`src/rtl/legv8_pkg.sv`:
```
// Shared LEGv8 decode constants: opcode fields, XZR, instruction format classes.
// Also hosts the hazard sequencer state encoding.
package legv8_pkg;

    localparam logic [5:0]  OP_B    = 6'b000101;
    localparam logic [7:0]  OP_CBZ  = 8'b10110100;
    localparam logic [9:0]  OP_ADDI = 10'b1001000100;
    localparam logic [9:0]  OP_ANDI = 10'b1001001000;
    localparam logic [9:0]  OP_ORRI = 10'b1011001000;
    localparam logic [9:0]  OP_SUBI = 10'b1101000100;
    localparam logic [10:0] OP_LDUR = 11'b11111000010;
    localparam logic [10:0] OP_STUR = 11'b11111000000;

    localparam logic [4:0]  XZR = 5'd31;

    typedef enum logic [2:0] {
        FMT_B,
        FMT_CBZ,
        FMT_I,
        FMT_D,
        FMT_R
    } fmt_e;

    typedef enum logic [1:0] {
        ST_RUN,
        ST_LU_STALL,
        ST_BR_FLUSH
    } hz_state_e;

    // Same classification order as immediate extension; anything unmatched is R.
    function automatic fmt_e decode_fmt(input logic [31:0] instr);
        fmt_e f;
        if (instr[31:26] == OP_B) begin
            f = FMT_B;
        end else if (instr[31:24] == OP_CBZ) begin
            f = FMT_CBZ;
        end else if (instr[31:22] == OP_ADDI || instr[31:22] == OP_ANDI ||
                     instr[31:22] == OP_ORRI || instr[31:22] == OP_SUBI) begin
            f = FMT_I;
        end else if (instr[31:21] == OP_LDUR || instr[31:21] == OP_STUR) begin
            f = FMT_D;
        end else begin
            f = FMT_R;
        end
        return f;
    endfunction

endpackage

```
`src/rtl/instr_src_decode.sv`:
```
// Extracts which source register fields an IF/ID instruction actually reads.
module instr_src_decode
    import legv8_pkg::*;
(
    input  logic [31:0] instr_i,
    output logic        uses_rn_o,
    output logic        uses_rm_o,
    output logic        uses_rt_o,
    output logic [4:0]  rn_o,
    output logic [4:0]  rm_o,
    output logic [4:0]  rt_o
);

    fmt_e fmt;
    logic unused_imm_bits;

    assign fmt = decode_fmt(instr_i);

    assign rn_o = instr_i[9:5];
    assign rm_o = instr_i[20:16];
    assign rt_o = instr_i[4:0];

    // Only STUR reads Rt among the D-format loads/stores; LDUR writes it.
    assign uses_rn_o = (fmt == FMT_I) || (fmt == FMT_D) || (fmt == FMT_R);
    assign uses_rm_o = (fmt == FMT_R);
    assign uses_rt_o = (fmt == FMT_CBZ) ||
                       ((fmt == FMT_D) && (instr_i[31:21] == OP_STUR));

    assign unused_imm_bits = ^instr_i[15:10];

endmodule

```
`src/rtl/pipeline_hazard_ctrl.sv`:
```
// Load-use stall and taken-branch flush sequencer for the 5-stage LEGv8 pipeline.
//
// state       | meaning
// ST_RUN      | normal flow; hazard and branch detection active
// ST_LU_STALL | extra load-use bubble cycles, cnt counts remaining minus one
// ST_BR_FLUSH | extra IF/ID flush cycles after a taken branch, cnt as above
module pipeline_hazard_ctrl
    import legv8_pkg::*;
#(
    parameter int unsigned LU_BUBBLES   = 1,
    parameter int unsigned FLUSH_CYCLES = 1,
    parameter int unsigned CNT_W        = 16
) (
    input  logic             clk,
    input  logic             reset,
    input  logic [31:0]      id_instr,
    input  logic             id_valid,
    input  logic             ex_mem_read,
    input  logic [4:0]       ex_rd,
    input  logic             ex_valid,
    input  logic             mem_branch_taken,
    input  logic             dmem_stall,
    output logic             pc_write,
    output logic             ifid_write,
    output logic             ifid_flush,
    output logic             idex_flush,
    output logic             exmem_flush,
    output logic             busy,
    output logic [CNT_W-1:0] stall_cnt,
    output logic [CNT_W-1:0] flush_cnt
);

    localparam logic [1:0] FLUSH_PRELOAD =
        (FLUSH_CYCLES > 1) ? 2'(FLUSH_CYCLES - 2) : 2'd0;
    localparam logic [CNT_W-1:0] CNT_MAX = '1;

    hz_state_e        state_q, state_d;
    logic [1:0]       cnt_q, cnt_d;
    logic [CNT_W-1:0] stall_cnt_q, stall_cnt_d;
    logic [CNT_W-1:0] flush_cnt_q, flush_cnt_d;
    logic             stall_inc, flush_inc;

    logic             uses_rn, uses_rm, uses_rt;
    logic [4:0]       rn, rm, rt;
    logic             src_match, hz;

    instr_src_decode u_src_decode (
        .instr_i   (id_instr),
        .uses_rn_o (uses_rn),
        .uses_rm_o (uses_rm),
        .uses_rt_o (uses_rt),
        .rn_o      (rn),
        .rm_o      (rm),
        .rt_o      (rt)
    );

    assign src_match = (uses_rn && (rn == ex_rd)) ||
                       (uses_rm && (rm == ex_rd)) ||
                       (uses_rt && (rt == ex_rd));

    assign hz = id_valid && ex_valid && ex_mem_read && (ex_rd != XZR) && src_match;

    always_comb begin
        state_d     = state_q;
        cnt_d       = cnt_q;
        pc_write    = 1'b0;
        ifid_write  = 1'b0;
        ifid_flush  = 1'b0;
        idex_flush  = 1'b0;
        exmem_flush = 1'b0;
        stall_inc   = 1'b0;
        flush_inc   = 1'b0;

        if (dmem_stall) begin
            // Whole pipeline frozen: everything holds, including cnt.
        end else if (mem_branch_taken) begin
            pc_write    = 1'b1;
            ifid_flush  = 1'b1;
            idex_flush  = 1'b1;
            exmem_flush = 1'b1;
            flush_inc   = 1'b1;
            if (FLUSH_CYCLES > 1) begin
                state_d = ST_BR_FLUSH;
                cnt_d   = FLUSH_PRELOAD;
            end else begin
                state_d = ST_RUN;
                cnt_d   = 2'd0;
            end
        end else begin
            unique case (state_q)
                ST_BR_FLUSH: begin
                    pc_write   = 1'b1;
                    ifid_flush = 1'b1;
                    idex_flush = 1'b1;
                    if (cnt_q == 2'd0) state_d = ST_RUN;
                    else               cnt_d   = cnt_q - 2'd1;
                end
                ST_LU_STALL: begin
                    idex_flush = 1'b1;
                    stall_inc  = 1'b1;
                    if (cnt_q == 2'd0) state_d = ST_RUN;
                    else               cnt_d   = cnt_q - 2'd1;
                end
                default: begin
                    if (hz) begin
                        idex_flush = 1'b1;
                        stall_inc  = 1'b1;
                        if (LU_BUBBLES == 2) begin
                            state_d = ST_LU_STALL;
                            cnt_d   = 2'd0;
                        end
                    end else begin
                        pc_write   = 1'b1;
                        ifid_write = 1'b1;
                    end
                end
            endcase
        end
    end

    assign stall_cnt_d = (stall_inc && (stall_cnt_q != CNT_MAX)) ? stall_cnt_q + 1'b1 : stall_cnt_q;
    assign flush_cnt_d = (flush_inc && (flush_cnt_q != CNT_MAX)) ? flush_cnt_q + 1'b1 : flush_cnt_q;

    always_ff @(posedge clk) begin
        if (reset) begin
            state_q     <= ST_RUN;
            cnt_q       <= 2'd0;
            stall_cnt_q <= '0;
            flush_cnt_q <= '0;
        end else begin
            state_q     <= state_d;
            cnt_q       <= cnt_d;
            stall_cnt_q <= stall_cnt_d;
            flush_cnt_q <= flush_cnt_d;
        end
    end

    assign busy      = (state_q != ST_RUN);
    assign stall_cnt = stall_cnt_q;
    assign flush_cnt = flush_cnt_q;

endmodule

```
`config.mk`:
```
export PLATFORM = ihp-sg13g2
export DESIGN_NAME = pipeline_hazard_ctrl
export DESIGN_NICKNAME = d
export VERILOG_FILES = /design/src/rtl/legv8_pkg.sv /design/src/rtl/instr_src_decode.sv /design/src/rtl/pipeline_hazard_ctrl.sv
export SDC_FILE = /design/constraint.sdc
export NUM_CORES = 1
export LEC_CHECK = 0
export ABC_AREA = 1
export BUFFER_PORTS_ARGS = -buffer_cell sg13g2_buf_2
export CORE_UTILIZATION = 40
export DETAILED_ROUTE_END_ITERATION = 6
export HOLD_SLACK_MARGIN = 0.03
export SYNTH_ARGS = -nofsm -noshare
export SYNTH_HDL_FRONTEND = slang
export SYNTH_SLANG_ARGS = --single-unit
export TNS_END_PERCENT = 10
```
`constraint.sdc`:
```
create_clock -name clk -period 1.7 [get_ports clk]
set_input_delay 0.255 -clock clk [delete_from_list [all_inputs] [get_ports clk]]
set_output_delay 0.255 -clock clk [all_outputs]
set_load 0.02 [all_outputs]
```
Word-level counts from Yosys, hierarchy flattened

Index checks and enable logic that the tools add are counted.

Flip-flop bits (word level): 36

Add/subtract/negate cells: 3
Equality and inequality tests: 21
Multiplexer cells: 29
Bitwise logic cells: 1
Reductions and logical operators: 26

Operators with widths:

| kind                                                             | count |
|---|---|
| 10-bit == test (second input constant)                           | 4 |
| 16-bit by 1-bit adder with 16-bit output (second input constant) | 2 |
| 16-bit != test (second input constant)                           | 2 |
| 11-bit == test (second input constant)                           | 2 |
| 1-bit two-way mux                                                | 17 |
| 5-bit == test                                                    | 3 |
| 2-bit two-way mux                                                | 6 |
| 3-bit two-way mux                                                | 4 |
| 1-bit logical AND                                                | 10 |
| 1-bit logical OR                                                 | 9 |
| 8-bit == test (second input constant)                            | 1 |
| 3-bit by 2-bit == test with 1-bit output (second input constant) | 2 |
| 6-bit by 3-bit == test with 1-bit output (second input constant) | 1 |
| 3-bit AND reduction                                              | 2 |
| 2-bit nonzero test                                               | 3 |
| 5-bit != test (second input constant)                            | 1 |
| 1-bit case mux with 2 select lines                               | 2 |
| 3-bit by 1-bit == test with 1-bit output (second input constant) | 1 |
| 3-bit == test (second input constant)                            | 1 |
| 2-bit by 1-bit == test with 1-bit output (second input constant) | 1 |
| 2-bit == test (second input constant)                            | 1 |
| 2-bit logical NOT                                                | 1 |
| 2-bit != test (second input constant)                            | 1 |
| 2-bit OR reduction                                               | 1 |
| 2 further kinds                                                  | 2 |

Logic depth before layout (Yosys ltp)

Gate-level depths: netlist (run 1).

Depth after elaboration: 19
Gate-level depth with buffers: 15
Gate-level depth less buffers: 14

Cells and area by module

Synthesis (run 1) repeated with hierarchy kept, for this count alone.

Cell total of the unflattened synthesis: 340
Area total of the unflattened synthesis: 4229.4 um^2

Modules (own cells, without submodules):

| module               | instances | cells each | area each (um^2) | seq. area each (um^2) |
|---|---|---|---|---|
| pipeline_hazard_ctrl | 1         | 288        | 3797.5           | 1567.6 |
| instr_src_decode     | 1         | 52         | 431.8            | 0.0 |

Least setup slack after synthesis (run 1)

OpenSTA, ideal clock, no wires.

Path kind: register -> register
Start point: reg stall_cnt_q[0], in the netlist stall_cnt[0]
End point: reg stall_cnt_q[1], in the netlist stall_cnt[1]
Setup time: 0.126 ns
Data arrival time: 1.495 ns
Required time: 1.574 ns
Slack: 0.079 ns
Stages on the path, launching flop included: 12
Clock period less this slack: 1.621 ns
Cell sequence: dfrbpq_1 > nand3_1 > nor3_2 > nand2_2 > nor3_2 > nand3_1 > nor3_2 > nand2_2 > nor2_2 > buf_8 > nor3_1 > nor3_2

Longest elaborated chain between the ends: 2

Ends and longest elaborated chain:

| what                                                                             | line                        | text |
|---|---|---|
| start, declared                                                                  | pipeline_hazard_ctrl.sv:39  | `logic [CNT_W-1:0] stall_cnt_q, stall_cnt_d;` |
| start signal, assigned                                                           | pipeline_hazard_ctrl.sv:133 | `stall_cnt_q <= stall_cnt_d;` |
| branches (longest 2 deep; another with 16-bit by 1-bit adder with 16-bit output) | --                          |  |

Parallel ways; which one is timed is not known.
A chain may end at the register's enable or synchronous reset.

Worst setup path in the final report (run 1)

Start point: reg stall_cnt_q[2], in the netlist stall_cnt[2]
End point: reg stall_cnt_q[13], in the netlist stall_cnt[13]

Same word-level chain as after synthesis.

==> results.cfg, run 1 <==
[timing]
period_share_pct = 94.9
finalSetupViolations = 0
drv_fanout = 0
slew_viol_final = 0
rsz0062_at_grt = true
hold_viol = 0
fin_crit_ns = 1.61
fmax_mhz = 620
fin_worst_skew_ns = 0.00647
tightest_slew_ns = 0.251
slew_headroom_pct = 90.0
fin_ws_ns = 0.0868

[floorplanning]
rows = 26
die_w_um = 136
die_area_um2 = 18400
tap_cells = 0
io_pins = 82
die_h_um = 136
core_area_um2 = 9860
initial_core_util_pct = 41.1

[grt]
first_global_vias = 2271
grt_util_metal3_pct = 9.23
grt_antenna_before_repair = 0
use_metal4_pct = 0.307
grt-busiest-layer = Metal2
use_metal2_pct = 17.9
gr-total-overflow = 0
track_usage_pct = 6.60
grt_max_degree = 9
grt_pass1_wl_um = 13600

[routing]
drt_iter0_drc = 151
via_per_inst = 4.97
ant_nets = 0
wire_per_inst_um = 18.9
firstDrtPassIters = 4
routed_wl_um = 8670
num_vias = 2276
drc = 0

[clock_network]
cts.htree.levels = 3
clk_path_buf_depth = 2
tritoncts = built
root_buffer = buf_4
cts.sinks = 32
clk_pin_slew_ns = 0.04
cts_made_buffers = 9
clock_latency_ns = 0.22

[power_and_ir_drop]
clkPwrFrac_pct = 24.2
vdd_ir_drop_max_mv = 2.35
p_seq_share_pct = 67.3
p_comb_share_pct = 8.4
powerDensity_nw_per_um2 = 288
p_sw_uw = 249
p_int_uw = 1270
swShare_pct = 16.4
p_leak_uw = 0.299

[cells_and_area]
final_common_cell = buf_2
n_antenna_cell = 0
area_growth_pct = 30.1
nets = 504
layout_common_cells = 78 x buf_2, 58 x nand2_1, 41 x nor2_1
drive_gt1_share_pct = 24.2
final_cells = 458

[worst_hold_path]
min_path_cells = 2
hold_end = flush_cnt[11]
hp-start = reset
hold_path.class = in2reg

[logic_synthesis]
synth_area_um2 = 4060
ys_types = 28
yosysTopAreaCell = dfrbpq_1
synth_top_area_share_pct = 38.7
synth_seq_cells = 32
syn_avg_cell_area_um2 = 12.7
syn-instance-count = 320
seq_area_frac_synth_pct = 38.7
yosys_warnings = 1
yosys-top-cells-area = dfrbpq_1 39%, nand2_1 11%, nand3_1 7.6%

[critical_path]
crit_path_start_kind = flip-flop
crit_type = reg2reg
ff2ff_path_depth = 12
cp-end-kind = flip-flop
crit_required_ns = 1.81
worstReg2RegStart = stall_cnt[2]
cp.arrival_ns = 1.73
ff2ff_setup_slack_ns = 0.09
critPathMaxFanout = 5
r2r_end = stall_cnt[13]

[placed_design]
dpl.cell_count = 440
dp_hpwl_um = 7210
io_buffers = 74
place_ws_ns = 0.0105
place_congestion = 0.499

[run_status]
status = completed

[run]
cap_violations = 0
==> metrics by stage <==
step                      TNS [ns]  total power [uW]  utilization (%)  instance area [um2]  hold WS (ns)
after CTS                        0              1540             52.7                 5190         0.158
after global routing        -0.313              1580             53.5                 5280         0.146
after floorplan                  0              1100                -                 4280         0.334
final                            0              1520             53.5                 5280         0.167
after detailed placement         0              1160             51.3                 5060         0.303
after global placement           0              1160             51.3                 5060         0.299
==> kinds of logic after synthesis <==
logic type | after synthesis | synth area share, %
DFF | 32 | 38.7
other | 2 | 0.358
AOI/OAI and AO/OA | 26 | 5.86
buffers and inverters | 50 | 8.14
xor gates and xnor gates | 18 | 6.44
and+or+nand+nor | 192 | 40.5
==> registers in the layout (all words and copies together), names as in the netlist <==
register / flops
flush_cnt: 16
stall_cnt: 16
==> power groups by stage <==
stage / Sequential [uW] / Clock (uW) / Combinational [uW]
4_1_cts: 1020 / 387 / 128
2_1_floorplan: 1040 / 0 / 67.4
5_1_grt: 1020 / 413 / 143
6_report: 1020 / 369 / 128
3_5_place_dp: 1040 / 0 / 127
3_3_place_gp: 1030 / 0 / 124
==> routing by layer <==
layer,vias to the layer above,wire length [um]
Metal1,1295,-
Metal4,0,202
Metal2,948,5250
Metal3,33,3210
Metal5,-,0
==> Yosys cell counts <==
cell and instances:
nand2_1 59, nor2_1 42, inv_1 38, nand3_1 34, dfrbpq_1 32, a21oi_1 20
nor3_1 20, xnor2_1 11, nor2b_1 7, xor2_1 7, buf_1 6, nor2_2 6
nor3_2 6, o21ai_1 5, nand4_1 4, and2_1 3, buf_2 3, nand2_2 3
and3_1 2, buf_4 2, nand2b_1 2, nor4_1 2, a22oi_1 1, buf_8 1
nand3b_1 1, nor2b_2 1, tiehi 1, tielo 1
==> how the worst max path moves through the flow <==
| stage | startpoint | end | slack, ns | depth (start not counted) |
|---|---|---|---|---|
| floorplan | stall_cnt[0] | stall_cnt[1] | 0.08 | 11 |
| global placement | flush_cnt[0] | flush_cnt[5] | 0.09 | 12 |
| detailed placement | flush_cnt[0] | flush_cnt[4] | 0.01 | 12 |
| CTS | stall_cnt[2] | stall_cnt[2] | 0.05 | 11 |
| global route | stall_cnt[2] | stall_cnt[5] | -0.05 | 12 |
| finish | stall_cnt[2] | stall_cnt[13] | 0.09 | 12 |
==> timing repair <==
item / 4_1_cts / 5_1_grt
setup buffers: 0 / 9
hold buffers: 0 / 0
endpoints found under the setup margin: 1 / 23
pin swaps: 1 / 19
resized for setup: 1 / 7
==> cell type report <==
type / instances / area, um2
Timing Repair Buffer: 110 / 971
Inverter: 38 / 207
Sequential cell: 32 / 1570
Tie cell: 33 / 240
Fill cell: 615 / 4580
Multi-Input combinational cell: 236 / 2160
Clock buffer: 9 / 131
==> critical path, cell delays in order (launching register included) <==
cell	delay (ns)
dfrbpq_2	0.20
nand3_1	0.11
nor3_2	0.13
nand2_2	0.09
nor3_2	0.15
nand3_1	0.16
nor3_2	0.16
nand2_2	0.07
nor2_2	0.13
buf_1	0.14
nor3_1	0.05
nor2_1	0.07
nor2_2	0.05
Note: power is estimated with default switching activity, not from simulation.
==> run 2, diff against run 1 <==
CORE_ASPECT_RATIO = 1.1   (was default)
CTS_BUF_LIST = sg13g2_buf_8   (was default)
==> run 2 against run 1 <==
  * Total power grew 15%
  * Die area barely moved
  * Sequential power about the same
  * Design area is 1.4% higher
==> results.cfg, run 2 (synthesis gave the netlist of run 1 again) <==
[run_status]
status = completed

[cells_and_area]
layout_common_cells = 81 x buf_2, 58 x nand2_1, 40 x nor2_1
final_common_cell = buf_2
fin_area_um2 = 5350
drive_gt1_share_pct = 26.0
n_antenna_cell = 0
nets = 500
fin_util_pct = 54.9
area_growth_pct = 32.0

[floorplanning]
die_area_um2 = 18400
die_w_um = 131
initial_core_util_pct = 41.6
die_h_um = 141
tap_cells = 0
io_pins = 82
rows = 27
core_area_um2 = 9750

[grt]
grt_antenna_before_repair = 0
grt_pass1_wl_um = 13100
grt_max_degree = 9
track_usage_pct = 6.42
gr-total-overflow = 0
first_global_vias = 2200

[clock_network]
clk_pin_slew_ns = 0.02
hold_buffers = 0
clock_latency_ns = 0.17
cts_made_buffers = 9
root_buffer = buf_8
cts.htree.levels = 3
cts.sinks = 32
tritoncts = built
clk_path_buf_depth = 2

[timing]
slew_headroom_pct = 86.5
fin_crit_ns = 1.56
period_share_pct = 91.9
slew_viol_final = 0
drv_fanout = 0
hold_ws_ns = 0.239
rsz0062_at_grt = true
tightest_slew_ns = 0.338
fin_worst_skew_ns = 0.00229
hold_viol = 0
finalSetupTns_ns = 0
finalSetupViolations = 0
fmax_mhz = 640

[critical_path]
ff2ff_setup_slack_ns = 0.14
critPathBufInv = 2
cp_slowest_stage_delay_ns = 0.21
crit_type = reg2reg
cp-end-kind = flip-flop
critPathMaxFanout = 7
crit_required_ns = 1.74
cp_slowest_cell = dfrbpq_1
cpLargestDelayFamily = simple AND/OR/NAND/NOR gates
path_cells = nand2_2 > nor3_2 > nand4_1 > nor3_2 > nand4_1 > nor2b_2 > nand3_1 > buf_4 > buf_1 > nand2_1 > nand2_1 > a21oi_1
cp.arrival_ns = 1.61
crit_path_start_kind = flip-flop

[routing]
firstDrtPassIters = 4
drt_iter0_drc = 133
routed_wl_um = 8610
via_per_inst = 5.06
drc = 0
wire_per_inst_um = 19.0
ant_nets = 0
num_vias = 2295

[power_and_ir_drop]
vdd_ir_drop_max_mv = 2.43
p_leak_uw = 0.292
power.total_uw = 1750
powerDensity_nw_per_um2 = 326

[worst_hold_path]
hold_path.class = in2reg

[placed_design]
place_congestion = 0.504
place_area_um2 = 5040
io_buffers = 74
dp_hpwl_um = 7110

[run]
cap_violations = 0
[run 2: cell count changes in the layout (fill, tap and decap cells not counted)]
cell      change
buf_1         -7
buf_2         +3
buf_4        -10
buf_8        +10
dfrbpq_1      -3
dfrbpq_2      +3
nor2_1        -1
nor2_2        +1
[run 2: power breakdown]
group	switching [uW]	internal [uW]
clock network	202	387
registers	2.30	1030
logic	72.4	55.9
total	276	1470
[run 2: timing repair]
| item | 4_1_cts | 5_1_grt |
|---|---|---|
| setup buffers | 0 | 8 |
| gates resized for setup | 0 | 13 |
| setup endpoints to repair | 0 | 27 |
[run 2: final timing paths]
kind,start,end,depth (start not counted)
worst max register to register,flush_cnt[0],flush_cnt[5],12
worst min-delay path,reset,flush_cnt[2],2
worst max-delay path,flush_cnt[0],flush_cnt[5],12
worst min register to register,flush_cnt[6],flush_cnt[6],2
[run 2: routing by layer]
metal	GRT usage, %	wire (um)	vias to the layer above
Metal1	-	-	1294
Metal4	0.183	200	0
Metal5	0	0	-
Metal3	8.62	3110	32
Metal2	18.3	5290	969
[run 2: final cells by class]
type / count / area [um2]
multi-input cells: 236 / 2160
tie cells: 33 / 240
flip-flops and latches: 32 / 1580
fillers: 603 / 4400
repair buffers: 106 / 956
clock buffers: 9 / 212
inverters: 38 / 207
[run 2: stage by stage]
stage / setup WS (ns) / std cells
after CTS: 0.0674 / 446
after global placement: 0.102 / 437
after floorplan: 0.0790 / 351
final: 0.137 / 454
after detailed placement: 0.0612 / 437
after global routing: -0.0236 / 454
==> run 3, diff against run 2 <==
SYNTH_HIERARCHICAL = 1   (was default)
==> run 3 against run 2 <==
  * Synthesized area increased by 4.3%
  * Die area increased by 3.2%
  * Global-route usage increased by 0.41 points
  * Highest routed layer is now Metal5
  * Routed wire length increased by 9.7%
  * Count of clock-buffer cells in the layout unchanged
  * Clock skew increased by 0.00077 ns
  * Synthesized cell count increased by 6.3%
  * Flip-flop and latch count unchanged
  * Worst hold slack improved by 0.072 ns
  * Combinational power increased by 31%
==> results.cfg, run 3 <==
[placed_design]
place_congestion = 0.473
dp_hpwl_um = 7310
io_buffers = 74
place_ws_ns = -0.186

[logic_synthesis]
synthTopCellsByCount = 67 x nand2_1, 37 x inv_1, 36 x nand3_1, 32 x dfrbpq_1, 24 x nor2_1
yosys-top-cells-area = dfrbpq_1 37%, nand2_1 11%, nand3_1 7.7%
ys_types = 29
yosys.area_share.simple_pct = 38.8
seq_area_frac_synth_pct = 37.1
syn_avg_cell_area_um2 = 12.4
yosys_warnings = 4
synth_compound_area_share_pct = 6.35
yosysTopAreaCell = dfrbpq_1
synth_seq_cells = 32
synth_area_um2 = 4230
ys.flop_type = dfrbpq_1
muxShareOfSynthArea_pct = 0
synth_xor_area_share_pct = 7.55
synth_top_area_share_pct = 37.1
synth_comb_area_leader = simple AND/OR/NAND/NOR gates
syn-instance-count = 340
yosysMostFrequentCell = nand2_1

[timing]
finalSetupViolations = 0
period_share_pct = 98.4
fin_worst_skew_ns = 0.00306
fin_crit_ns = 1.67
slew_headroom_pct = 92.4
slew_viol_final = 0
hold_ws_ns = 0.312
hold_viol = 0
drv_fanout = 0
tightest_slew_ns = 0.190
fin_ws_ns = 0.0265
rsz0062_at_grt = true
fmax_mhz = 598

[cells_and_area]
drive_gt1_share_pct = 34.1
final_common_cell = buf_2
nets = 532
layout_common_cells = 79 x buf_2, 51 x nand2_1, 38 x inv_1
n_antenna_cell = 0
area_growth_pct = 42.5

[critical_path]
cp-end-kind = primary output
cpLargestDelayFamily = simple AND/OR/NAND/NOR gates
path_cells = buf_2 > nor2_2 > nor2b_2 > nand3b_1 > nand2_1 > inv_2 > nor4_2 > nand3_1 > nand3_1 > buf_1 > nand3_1 > buf_2 > nor2_2 > nor2_2 > buf_8
critPathBufInv = 5
crit_type = in2out
cp.arrival_ns = 1.42
cp_slowest_cell = nor2b_2
crit_path_start_kind = input pin
cp_slowest_stage_delay_ns = 0.12
critPathMaxFanout = 2
crit_required_ns = 1.44

[run_status]
status = completed

[floorplanning]
core_area_um2 = 10300
initial_core_util_pct = 41.0
die_area_um2 = 19000
io_pins = 82
die_h_um = 143
rows = 28
tap_cells = 0
die_w_um = 133

[routing]
via_per_inst = 4.97
wire_per_inst_um = 19.2
drt_iter0_drc = 135
metal2_length_um = 5910
metal4_length_um = 265
metal3WireLength_um = 3250
routed_wl_um = 9440
firstDrtPassIters = 6
num_vias = 2452
ant_nets = 0
drc = 0

[worst_hold_path]
hold_path.class = reg2reg

[clock_network]
cts_made_buffers = 9
clk_path_buf_depth = 2
hold_buffers = 0
clock_latency_ns = 0.17
tritoncts = built
root_buffer = buf_8
cts.sinks = 32
cts.htree.levels = 3
clk_pin_slew_ns = 0.02

[grt]
grt_max_degree = 9
gr-total-overflow = 0
grt_antenna_before_repair = 0
first_global_vias = 2429
grt_pass1_wl_um = 14600
track_usage_pct = 6.83

[power_and_ir_drop]
powerDensity_nw_per_um2 = 303
p_leak_uw = 0.300
vdd_ir_drop_max_mv = 4.31
power.total_uw = 1830

[run]
cap_violations = 0
-- run 3: kinds of logic after synthesis --
| kind of cell | count (synthesis) |
|---|---|
| AO/OA/AOI/OAI | 29 |
| buffers and inverters | 66 |
| other | 2 |
| flip-flops | 32 |
| AND/OR/NAND/NOR | 189 |
| XOR/XNOR | 22 |
-- run 3: per-stage QoR --
stage / cells / TNS (ns) / util [%] / area, um2
after detailed placement: 466 / -2.13 / 51.6 / 5320
after global placement: 466 / -1.66 / 51.6 / 5320
after floorplan: 371 / -0.250 / - / 4460
final: 493 / 0 / 58.4 / 6030
after global routing: 493 / -1.03 / 58.4 / 6030
after CTS: 482 / 0 / 54.2 / 5590
-- run 3: repair_timing --
item | CTS | global route
setup endpoints to repair | 9 | 35
pin swaps | 0 | 33
setup buffers | 0 | 11
resized for setup | 2 | 62
-- run 3: final timing paths --
check,startpoint,to,slack [ns],depth (start not counted)
worst max register to register,stall_cnt[1],stall_cnt[8],0.07,12
worst min register to register,flush_cnt[1],flush_cnt[1],0.31,2
worst max-delay path,id_instr[26],pc_write,0.03,15
worst min-delay path,flush_cnt[1],flush_cnt[1],0.31,2
-- run 3: worst register-to-register path, stage by stage (launching register included) --
cell	delay (ns)
dfrbpq_2	0.21
nand2_2	0.08
nor3_2	0.12
nand4_1	0.16
nor3_2	0.13
nand4_1	0.18
nor3_2	0.15
nand2_1	0.10
nand2_2	0.07
nand2_2	0.09
buf_2	0.10
nand2_1	0.03
nor2b_1	0.10
-- run 3: area by class of cell --
| type | instances | area, um2 |
|---|---|---|
| clock buffers | 9 | 212 |
| inverters | 42 | 259 |
| flip-flops and latches | 32 | 1570 |
| fillers | 599 | 4290 |
| clock inverters | 7 | 38.1 |
| tie cells | 33 | 240 |
| repair buffers | 130 | 1340 |
| multi-input cells | 240 | 2370 |
-- run 3: metal layers --
| metal | part of all wire, % | global-route usage (%) |
|---|---|---|
| Metal5 | 0.14 | 0 |
| Metal4 | 2.8 | 0 |
| Metal3 | 34 | 8.77 |
| Metal2 | 63 | 20.1 |
-- run 3: report_power, final --
part	internal [uW]	switching (uW)	total, uW
logic	82.3	85.8	168
registers	1030	3.59	1030
clock network	400	227	627
